## config.mk

```make
export PLATFORM = ihp-sg13g2
export DESIGN_NAME = mem_access
export DESIGN_NICKNAME = d
export VERILOG_FILES = /design/src/rtl/mem_access.sv
export SDC_FILE = /design/constraint.sdc
export NUM_CORES = 1
export LEC_CHECK = 0
export BUFFER_PORTS_ARGS = -buffer_cell sg13g2_buf_2
export CORE_MARGIN = 18
export CORE_UTILIZATION = 30
export DETAILED_ROUTE_END_ITERATION = 8
export GPL_TIMING_DRIVEN = 0
export HOLD_SLACK_MARGIN = 0.15
export PLACE_DENSITY = 0.62
export SLEW_MARGIN = 5
export SYNTH_ARGS = -nofsm -noshare
export SYNTH_HDL_FRONTEND = slang
export SYNTH_SLANG_ARGS = --single-unit
```

## constraint.sdc

```tcl
create_clock -name clk -period 5.6 [get_ports clk]
set_input_delay 0.28 -clock clk [delete_from_list [all_inputs] [get_ports clk]]
set_output_delay 0.28 -clock clk [all_outputs]
set_load 0.005 [all_outputs]
```

## src/rtl/mem_access.sv

```systemverilog
// mem_access: memory-access stage with req/ack data bus, lane steering, load extension and alignment check
module mem_access #(
   parameter int W     = 32,
   parameter int SRC_W = 2,
   parameter int RA_W  = 5
) (
   input  logic             clk,
   input  logic             rst,
   input  logic             in_valid,
   output logic             in_ready,
   input  logic             mem_read,
   input  logic             mem_write,
   input  logic [1:0]       mem_size,
   input  logic             mem_unsigned,
   input  logic [W-1:0]     alu_result,
   input  logic [W-1:0]     store_data,
   input  logic [W-1:0]     pc,
   input  logic [W-1:0]     imm,
   input  logic             reg_write,
   input  logic [SRC_W-1:0] reg_write_src,
   input  logic [RA_W-1:0]  rd,
   output logic             dmem_req,
   output logic             dmem_we,
   output logic [W-1:0]     dmem_addr,
   output logic [W-1:0]     dmem_wdata,
   output logic [3:0]       dmem_be,
   input  logic             dmem_ack,
   input  logic [W-1:0]     dmem_rdata,
   output logic             wb_valid,
   output logic             wb_reg_write,
   output logic [W-1:0]     wb_alu_result,
   output logic [W-1:0]     wb_mem_data,
   output logic [W-1:0]     wb_pc,
   output logic [W-1:0]     wb_imm,
   output logic [SRC_W-1:0] wb_reg_write_src,
   output logic [RA_W-1:0]  wb_rd,
   output logic             addr_err
);
   typedef enum logic {IDLE, BUSY} state_t;
   state_t r_state, w_next;
   logic             w_accept, w_memop, w_mis, w_go, w_done;
   logic [3:0]       w_be;
   logic [W-1:0]     w_wdata, w_ld;
   logic [7:0]       w_byte;
   logic [15:0]      w_half;
   logic [1:0]       r_lane, r_size;
   logic             r_uns, r_load, r_rw;
   logic [W-1:0]     r_alu, r_pc, r_imm;
   logic [SRC_W-1:0] r_src;
   logic [RA_W-1:0]  r_rd;
   assign in_ready = (r_state == IDLE);
   // Decode the incoming instruction and steer the returning read lane
   always_comb begin
      w_accept = in_ready && in_valid;
      w_memop  = mem_read || mem_write;
      w_mis    = w_memop && ((mem_size == 2'b01 && alu_result[0]) ||
                             (mem_size[1] && alu_result[1:0] != 2'b00));
      w_go     = w_accept && w_memop && !w_mis;
      w_done   = (r_state == BUSY) && dmem_ack;
      w_be     = (mem_size == 2'b00) ? 4'b0001 << alu_result[1:0] :
                 (mem_size == 2'b01) ? 4'b0011 << alu_result[1:0] : 4'b1111;
      w_wdata  = (mem_size == 2'b00) ? {4{store_data[7:0]}} :
                 (mem_size == 2'b01) ? {2{store_data[15:0]}} : store_data;
      w_byte   = dmem_rdata[{r_lane, 3'b000} +: 8];
      w_half   = r_lane[1] ? dmem_rdata[31:16] : dmem_rdata[15:0];
      w_ld     = (r_size == 2'b00) ? {{(W-8){~r_uns & w_byte[7]}}, w_byte} :
                 (r_size == 2'b01) ? {{(W-16){~r_uns & w_half[15]}}, w_half} : dmem_rdata;
   end
   // Next state: IDLE launches aligned memory ops, BUSY waits for the ack
   always_comb begin
      w_next = r_state;
      w_next = (r_state == IDLE) ? (w_go ? BUSY : IDLE) : (dmem_ack ? IDLE : BUSY);
   end
   // State register
   always_ff @(posedge clk or posedge rst)
      if (rst) r_state <= IDLE;
      else     r_state <= w_next;
   // Hold the accepted instruction until its bus transaction retires
   always_ff @(posedge clk or posedge rst)
      if (rst) begin
         r_lane <= '0;
         r_size <= '0;
         r_uns  <= 1'b0;
         r_load <= 1'b0;
         r_rw   <= 1'b0;
         r_alu  <= '0;
         r_pc   <= '0;
         r_imm  <= '0;
         r_src  <= '0;
         r_rd   <= '0;
      end else if (w_accept) begin
         r_lane <= alu_result[1:0];
         r_size <= mem_size;
         r_uns  <= mem_unsigned;
         r_load <= mem_read && !mem_write;
         r_rw   <= reg_write;
         r_alu  <= alu_result;
         r_pc   <= pc;
         r_imm  <= imm;
         r_src  <= reg_write_src;
         r_rd   <= rd;
      end
   // Bus request and writeback registers; pulses default low every cycle
   always_ff @(posedge clk or posedge rst)
      if (rst) begin
         dmem_req         <= 1'b0;
         dmem_we          <= 1'b0;
         dmem_addr        <= '0;
         dmem_wdata       <= '0;
         dmem_be          <= '0;
         wb_valid         <= 1'b0;
         wb_reg_write     <= 1'b0;
         wb_alu_result    <= '0;
         wb_mem_data      <= '0;
         wb_pc            <= '0;
         wb_imm           <= '0;
         wb_reg_write_src <= '0;
         wb_rd            <= '0;
         addr_err         <= 1'b0;
      end else begin
         wb_valid     <= 1'b0;
         wb_reg_write <= 1'b0;
         addr_err     <= 1'b0;
         if (w_accept && !w_go) begin
            wb_valid         <= 1'b1;
            wb_reg_write     <= reg_write && !w_mis;
            addr_err         <= w_mis;
            wb_alu_result    <= alu_result;
            wb_mem_data      <= '0;
            wb_pc            <= pc;
            wb_imm           <= imm;
            wb_reg_write_src <= reg_write_src;
            wb_rd            <= rd;
         end
         if (w_go) begin
            dmem_req   <= 1'b1;
            dmem_we    <= mem_write;
            dmem_addr  <= {alu_result[W-1:2], 2'b00};
            dmem_be    <= w_be;
            dmem_wdata <= w_wdata;
         end
         if (w_done) begin
            dmem_req         <= 1'b0;
            dmem_be          <= '0;
            wb_valid         <= 1'b1;
            wb_reg_write     <= r_rw;
            wb_alu_result    <= r_alu;
            wb_mem_data      <= r_load ? w_ld : '0;
            wb_pc            <= r_pc;
            wb_imm           <= r_imm;
            wb_reg_write_src <= r_src;
            wb_rd            <= r_rd;
         end
      end
endmodule

```

==> metrics.yaml, run 1 <==
syn_inst: 1097
skew_ps: 5.73
synth-compound-area-share_pct: 5.42
syn2layout_area_growth_pct: 25.5
required_ps: 5760
rsz0062_at_grt: "false"
hold_class: "primary input to flip-flop"
wl_metal2_um: 35900
taps: 0
wl_per_cell_um: 42.2
firstDrtPassIters: 4
place_area_um2: 30200
yosys-top-cells-count: "mux2_1 (366), dfrbpq_1 (315), o21ai_1 (93), buf_1 (51), nand2_1 (49)"
cpMaxStageDelayCell: "buf_1"
internal_power_w: 0.00559
drv_slew: 0
cp-start-kind: "flip-flop"
clock-sinks: 315
floorplan.rows: 77
grtUsageTotal_pct: 8.12
use_metal3_pct: 13.9
fin_crit_sh_pct: 37.5
clkTransAtPathRegs_ps: 30
num_io_pins: 386
p_per_area_nw_per_um2: 213
fmax_ghz: 0.476
synth_mux_area_share_pct: 25.8
antenna_found_initial: 0
netlist_top_cells_area: "dfrbpq_1 (60%), mux2_1 (26%), o21ai_1 (3.3%), buf_1 (1.4%), nand2_1 (1.4%)"
via_per_inst: 6.33
seq_power_share_pct: 55.6
worst-setup-path-type: "flip-flop to flip-flop"
worst_pin_slew_ps: 534
routabilityCongestion: 0.567
final_hold_viol_count: 0
io_buffer_count: 379
use_metal2_pct: 19.1
htree_levels: 3
synthFlopType: "dfrbpq_1"
leakage_nw: 3550
crit_fanout: 8
core-area_um2: 85400
grt_pass1_wl_um: 97400
dp_hpwl_um: 56700
dieHeight_um: 330
drt_iter0_markers: 548
clock_latency_ps: 270
synth_area_um2: 25900
synth_comb_area_leader: "multiplexers"
crit_arrival_ps: 2260
cpMostUsedCell: "buf_1"
wl_metal3_um: 32700
fin_crit_ps: 2100
cpPeakStageDelay_ps: 300
grt_pass1_vias: 11500
wirelength_um: 69500
synth.largest_area_cell: "dfrbpq_1"
synth_top_area_share_pct: 59.5
ys_warn_count: 1
grt-ovfl-total: 0
hold_slack_ps: 195
cts_resized: 0
postLayoutCoreUtil_pct: 38.1
numCtsBuffers: 49
ys_seq_elements: 315
busiest_layer: "Metal2"
ant_nets: 0
maxCapViolCount: 0
setup_slack_ps: 3500
setup_viol: 0
die_x_um: 330
grt_max_degree: 9
synth.avg_cell_area_um2: 23.6
clock_path_buffers: 3
synth.most_common_cell: "mux2_1"
drive_above_1_share_pct: 28.3
drv_fanout: 0
max-slew-margin-rel_pct: 78.7
swShare_pct: 19.2
die_area_um2: 109000
end_kind: "flip-flop"
wl_metal4_um: 945
drc_errors: 0
start_util_pct: 30.4
vdd_drop_max_mv: 2.49
finish.net_count: 1826
synth-simple-area-share_pct: 5.35
synth_cell_types: 29
synth_xor_area_share_pct: 0
status: "completed"
antennaDiodeCount: 0
final_cell_area_um2: 32500
ys_seq_area_share_pct: 59.5
fillCellCount: 5187
p_switching_w: 0.00133
cts_tree: "done"
tns_ps: 0
pre_cts_ws_ps: 3110
cts_root_buf: "buf_16"
pwr-share-comb_pct: 15.7
p_clk_share_pct: 28.7
grt_util_metal4_pct: 0.0195
vias: 10400
crit_chain: "buf_4 > nand2_1 > buf_4 > buf_1 > buf_4 > buf_1 > buf_1 > buf_1 > mux2_1 > mux2_1"
==> cell families (layout without fill, tap and decap cells) <==
family	Yosys count	count (layout)
compound gates	147	147
flops	315	315
buf+inv	107	657
other cells	1	2
mux	367	367
simple gates	160	160
==> final cells by class <==
class	count	area (um2)	share of cell area (%)
inverters	22	123	0.379
multi-input cells	674	9470	29.1
plain buffers	85	889	2.73
clock buffers	50	2270	6.97
flip-flops and latches	315	15400	47.4
repair buffers	500	4330	13.3
tie cells	2	14.5	0.0446
==> per-stage QoR <==
stage	cells	total power (W)
after floorplan	1098	0.00440
after global placement	1477	0.00496
after detailed placement	1597	0.00498
after CTS	1648	0.00697
after global routing	1648	0.00717
final	1648	0.00693
==> path summary, 6_finish.rpt <==
| kind | to | start | slack [ps] | depth (start not counted) |
|---|---|---|---|---|
| min in group asynchronous | r_size[0] | rst | 620 | 4 |
| worst min register to register | dmem_wdata[16] | dmem_wdata[16] | 290 | 2 |
| worst min-delay path | r_state | dmem_ack | 200 | 2 |
| max in group asynchronous | dmem_addr[3] | rst | 3820 | 8 |
| worst max-delay path | wb_imm[26] | r_state | 3500 | 10 |
| worst max register to register | wb_imm[26] | r_state | 3500 | 10 |
==> layout by cell type (no fill, tap or decap), drive strengths merged, types with 7 or more instances in the layout <==
cell type  count
buf          634
mux2         366
dfrbpq       315
o21ai         93
nand2         49
a21oi         37
nand3         30
inv           22
nand2b        21
nor2b         18
or2           11
and2          10
nor2           9
a221oi         8
a21o           7
==> flip-flops by register name, summed over array words and instances (netlist names), 30 cells and up <==
name,flops
wb_imm,32
r_pc,32
wb_alu_result,32
dmem_addr,30
r_imm,32
wb_mem_data,32
r_alu,31
dmem_wdata,32
wb_pc,32
==> power groups by stage <==
stage | sequential, W | combinational [W] | clock [W]
floorplan | 0.00386 | 0.000546 | 0
global placement | 0.00390 | 0.00105 | 0
detailed placement | 0.00387 | 0.00111 | 0
CTS | 0.00386 | 0.00111 | 0.00200
global route | 0.00389 | 0.00119 | 0.00209
finish | 0.00385 | 0.00109 | 0.00199
==> per-layer routing <==
layer	vias to the layer above	part of all wire [%]
Metal1	5240	-
Metal2	5027	52
Metal3	160	47
Metal4	0	1.4
Metal5	-	0
==> critical path: cells and delay by family (launching register included) <==
kind	cells	cell delay [ps]
multiplexers	2	340
AND/OR/NAND/NOR	1	60
flip-flops	1	170
buffers and inverters	7	1420
==> timing repair <==
item	4_1_cts	5_1_grt
setup buffers	0	0
hold buffers	1	0
endpoints found under the hold margin	1	0
endpoints found under the setup margin	0	0
(Power assumes the default switching activity.)
==> run 2: changes to the inputs <==
Clock period 5.6 ns to 1.76 ns, I/O delays scaled along.
==> run 2 against run 1 <==
Net effect: first-iteration DRC count grew 8.2%; via count grew 8.0%; global-route usage rose by 0.48 points; worst setup slack lost 3400 ps; power increased to 3.2 times the previous value; sequential cell count unchanged; cell count grew 11%; core utilization increased by 3.5 points; hold slack worse by 6.2 ps; clock skew up 1.6 ps.
==> metrics.yaml, run 2 (synthesis gave the netlist of run 1 again) <==
multi_input_area_um2: 9470  # unchanged
hold_class: "primary input to flip-flop"
num_io_pins: 386  # unchanged
firstDrtPassIters: 5  # +1
hold_slack_ps: 189  # -6.21 ps
skew_ps: 7.32  # +1.59 ps
maxCapViolCount: 0  # unchanged
clock_path_buffers: 3  # unchanged
fin_crit_ps: 1620
via_per_inst: 6.15  # -2.8%
fmax_ghz: 0.617
clock-sinks: 315  # unchanged
cpPeakStageDelay_ps: 380  # +80 ps
status: "completed"
grtUsageTotal_pct: 8.60  # +0.48 points
routabilityCongestion: 0.575  # +1.3%
leakage_nw: 3450  # -3.0%
drv_slew: 0  # unchanged
cpMaxStageDelayCell: "dlygate4sd3_1"
drt_iter0_markers: 593  # +8.2%
worst_pin_slew_ps: 423  # -111 ps
antennaDiodeCount: 0  # unchanged
crit_chain: "dlygate4sd3_1 > buf_4 > nand2_1 > buf_4 > buf_4 > buf_4 > buf_4 > buf_2 > buf_4 > mux2_1 > mux2_1"
final_hold_viol_count: 0  # unchanged
fillCellCount: 4915  # -5.2%
grt_max_degree: 9  # unchanged
rsz0062_at_grt: "false"
cts_root_buf: "buf_16"
required_ps: 1920  # -3840 ps
p_total_w: 0.0224  # +220%
antenna_found_initial: 0  # unchanged
setup_viol: 0  # unchanged
p_per_area_nw_per_um2: 630  # +200%
worst-setup-path-type: "primary input to flip-flop"
vias: 11300  # +8.0%
grt_pass1_wl_um: 104000  # +7.2%
drive_above_1_share_pct: 26.5  # -1.8 points
syn2layout_area_growth_pct: 37.0
top_layer: "Metal4"
htree_levels: 3  # unchanged
wl_metal2_um: 38100  # +6.0%
drc_errors: 0  # unchanged
clkTransAtPathRegs_ps: 20  # about the same
wl_metal4_um: 1140  # +21%
vdd_drop_max_mv: 7.86  # +220%
die_area_um2: 109000  # unchanged
start_util_pct: 30.4  # unchanged
taps: 0  # unchanged
io_buffer_count: 379  # unchanged
fin_crit_sh_pct: 92.1
cts_tree: "done"
grt_pass1_vias: 12400  # +7.6%
crit_arrival_ps: 1780  # -480 ps
dieHeight_um: 330  # unchanged
cp-start-kind: "primary input"
core-area_um2: 85400  # unchanged
finish.net_count: 2008  # +10%
max-slew-margin-rel_pct: 83.1  # +4.4 points
numCtsBuffers: 49  # unchanged
drv_fanout: 0  # unchanged
grt-ovfl-total: 0  # unchanged
dp_hpwl_um: 56800  # +0.24%
wl_metal3_um: 34100  # +4.2%
end_kind: "flip-flop"
wirelength_um: 73300  # +5.4%
die_x_um: 330  # unchanged
floorplan.rows: 77  # unchanged
clock_latency_ps: 270  # about the same
ant_nets: 0  # unchanged
wl_per_cell_um: 40.1  # -5.1%
regArea_um2: 15400  # unchanged
cpMostUsedCell: "buf_4"
crit_fanout: 8  # unchanged
final_common_cell: "buf_2"
final_cell_mix: "buf_2 (404), mux2_1 (366), dfrbpq_1 (315)"
-- run 2: layout make-up --
type                    count  share of cell area, %
flip-flops and latches    315                   43.4
plain buffers              85                   2.52
multi-input cells         674                   26.7
tie cells                   2                 0.0409
repair buffers            682                   20.6
clock buffers              50                   6.38
inverters                  22                  0.358
-- run 2: worst max-delay path, delay by kind of cell --
family | cells | cell delay (ps)
simple gates | 1 | 70
mux | 2 | 300
buf+inv | 8 | 1310
-- run 2: path summary, 6_finish.rpt --
kind	slack, ps	startpoint	to	cells after the start
min reg2reg	280	dmem_wdata[12]	dmem_wdata[12]	2
min	190	dmem_rdata[10]	wb_mem_data[10]	4
min in group asynchronous	400	rst	wb_alu_result[4]	4
max reg2reg	180	r_alu[1]	wb_mem_data[0]	9
max	140	dmem_ack	wb_imm[27]	11
max in group asynchronous	300	rst	dmem_addr[12]	8
-- run 2: what timing repair did --
action / 4_1_cts / 5_1_grt
endpoints found under the setup margin: 118 / 34
hold endpoints to repair: 306 / 0
setup buffers: 0 / 1
cloned: 0 / 0
pin swaps: 0 / 1
hold buffers: 179 / 0
resized for setup: 18 / 5
-- run 2: through the flow --
| step | TNS (ps) | cells | worst slack (ps) | utilization [%] | instance area (um2) |
|---|---|---|---|---|---|
| 2_1_floorplan | 0 | 1098 | 92.7 | - | 25900 |
| 3_3_place_gp | -181330 | 1477 | -775 | 34.4 | 29400 |
| 3_5_place_dp | -40440 | 1600 | -538 | 35.5 | 30300 |
| 4_1_cts | 0 | 1829 | 3.59 | 41.6 | 35500 |
| 5_1_grt | 0 | 1830 | 6.34 | 41.6 | 35500 |
| 6_report | 0 | 1830 | 138 | 41.6 | 35500 |
-- run 2: metal layers --
layer | track usage (%) | up-vias
Metal5 | 0 | -
Metal4 | 0.0897 | 0
Metal3 | 14.3 | 181
Metal2 | 20.6 | 5476
Metal1 | - | 5602
-- run 2: where the power goes --
| part | total [W] | internal, W | switching, W |
|---|---|---|---|
| sequential | 0.0123 | 0.0117 | 0.000564 |
| clock | 0.00633 | 0.00413 | 0.00220 |
| combinational | 0.00379 | 0.00219 | 0.00160 |
| total | 0.0224 | 0.0180 | 0.00436 |
==> run 3: changes to the inputs <==
Settings changed: RECOVER_POWER set to 25.
==> run 3 against run 2 <==
Net effect: sequential power about the same; sequential cell count unchanged; routed wire length decreased by 0.40%; sequential share of layout area increased by 0.43 points; hold slack got worse by 3.6 ps; combinational power decreased by 5.8%; cell count unchanged; critical path depth unchanged; register-to-register slack about the same; core utilization decreased by 0.40 points; clock skew about the same; largest cell class unchanged.
==> metrics.yaml, run 3 (synthesis gave the netlist of run 1 again) <==
status: "completed"
wirelength_um: 73000  # -0.40%
num_io_pins: 386  # unchanged
rsz0062_at_grt: "false"
fmax_ghz: 0.616  # -0.12%
drv_slew: 0  # unchanged
routabilityCongestion: 0.575  # unchanged
core-area_um2: 85400  # unchanged
numCtsBuffers: 49  # unchanged
htree_levels: 3  # unchanged
fillCellCount: 5004  # +1.8%
die_area_um2: 109000  # unchanged
max-slew-margin-rel_pct: 82.9  # -0.23 points
drive_above_1_share_pct: 16.1  # -10 points
clock-sinks: 315  # unchanged
grt_pass1_wl_um: 104000  # unchanged
io_buffer_count: 379  # unchanged
maxCapViolCount: 0  # unchanged
cp-start-kind: "primary input"
syn2layout_area_growth_pct: 35.7
cts_tree: "done"
multi_input_area_um2: 9470  # unchanged
grt-ovfl-total: 0  # unchanged
worst-setup-path-type: "primary input to flip-flop"
leakage_nw: 3440  # about the same
regArea_um2: 15400  # unchanged
finish.net_count: 2008  # unchanged
vias: 11200  # -0.25%
clock_path_buffers: 3  # unchanged
taps: 0  # unchanged
final_hold_viol_count: 0  # unchanged
dieHeight_um: 330  # unchanged
wl_per_cell_um: 39.9  # -0.40%
hold_class: "primary input to flip-flop"
setup_viol: 0  # unchanged
dp_hpwl_um: 56800  # unchanged
pre_cts_ws_ps: -538  # unchanged
fin_crit_ps: 1620  # +1.88 ps
place_area_um2: 30300  # unchanged
fin_crit_sh_pct: 92.3  # +0.11 points
antennaDiodeCount: 0  # unchanged
start_util_pct: 30.4  # unchanged
die_x_um: 330  # unchanged
postLayoutCoreUtil_pct: 41.2  # -0.40 points
grtUsageTotal_pct: 8.60  # unchanged
vdd_drop_max_mv: 7.92  # +0.76%
required_ps: 1920  # about the same
end_kind: "flip-flop"
final_cell_area_um2: 35200  # -0.97%
crit_arrival_ps: 1780  # about the same
via_per_inst: 6.14  # -0.25%
drt_iter0_markers: 594  # +0.17%
grt_max_degree: 9  # unchanged
final_cell_mix: "mux2_1 (366), buf_1 (347), dfrbpq_1 (315)"
cts_root_buf: "buf_16"
ant_nets: 0  # unchanged
floorplan.rows: 77  # unchanged
clock_latency_ps: 270  # about the same
crit_fanout: 8  # unchanged
antenna_found_initial: 0  # unchanged
worst_pin_slew_ps: 429  # +5.73 ps
p_per_area_nw_per_um2: 630  # about the same
drv_fanout: 0  # unchanged
firstDrtPassIters: 4  # -1
drc_errors: 0  # unchanged
skew_ps: 7.42  # +0.0977 ps
final_common_cell: "mux2_1"
grt_pass1_vias: 12400  # unchanged
setup_slack_ps: 136  # -1.88 ps
clkTransAtPathRegs_ps: 20  # about the same
## run 3: area by class of cell
type | instances | area share, %
repair buffers | 682 | 19.8
multi-input cells | 674 | 26.9
clock buffers | 50 | 6.45
inverters | 22 | 0.361
plain buffers | 85 | 2.54
tie cells | 2 | 0.0413
flip-flops and latches | 315 | 43.9
## run 3: power by group
| part | total, W | switching [W] | internal (W) |
|---|---|---|---|
| combinational | 0.00357 | 0.00159 | 0.00198 |
| clock | 0.00635 | 0.00221 | 0.00413 |
| sequential | 0.0122 | 0.000550 | 0.0117 |
## run 3: path summary, 6_finish.rpt
path / from / end / slack (ps) / cells past startpoint
worst max-delay path: dmem_ack / wb_imm[27] / 140 / 11
worst min-delay path: dmem_rdata[10] / wb_mem_data[10] / 190 / 4
worst max register to register: r_alu[1] / wb_mem_data[0] / 170 / 9
worst min register to register: dmem_wdata[12] / dmem_wdata[12] / 280 / 2
max in group asynchronous: rst / dmem_addr[12] / 270 / 8
min in group asynchronous: rst / wb_alu_result[4] / 430 / 4
## run 3: critical path, cell delays in order
cell	delay, ps
dlygate4sd3_1	390
buf_4	100
nand2_1	70
buf_4	130
buf_4	150
buf_4	130
buf_4	140
buf_2	130
buf_4	160
mux2_1	190
mux2_1	110
## run 3: through the flow
step           cells  power, W  TNS, ps  hold slack [ps]
2_1_floorplan   1098    0.0139        0              184
6_report        1830    0.0222        0              185
3_5_place_dp    1600    0.0159   -40440              262
3_3_place_gp    1477    0.0157  -181330              253
5_1_grt         1830    0.0229        0              183
4_1_cts         1829    0.0225        0              153
## run 3: routing by layer
layer,wire [um],GRT usage (%),vias up
Metal1,-,-,5608
Metal2,37600,20.6,5444
Metal3,34000,14.3,175
Metal4,1370,0.0897,4
Metal5,8,0,-
## run 3: repair_timing
action                                 CTS  global route
setup buffers                            0             1
hold buffers                           179             0
resized for setup                       18             5
endpoints found under the hold margin  306             0
setup endpoints to repair              118            34
gates cloned                             0             0
pin swaps                                0             1
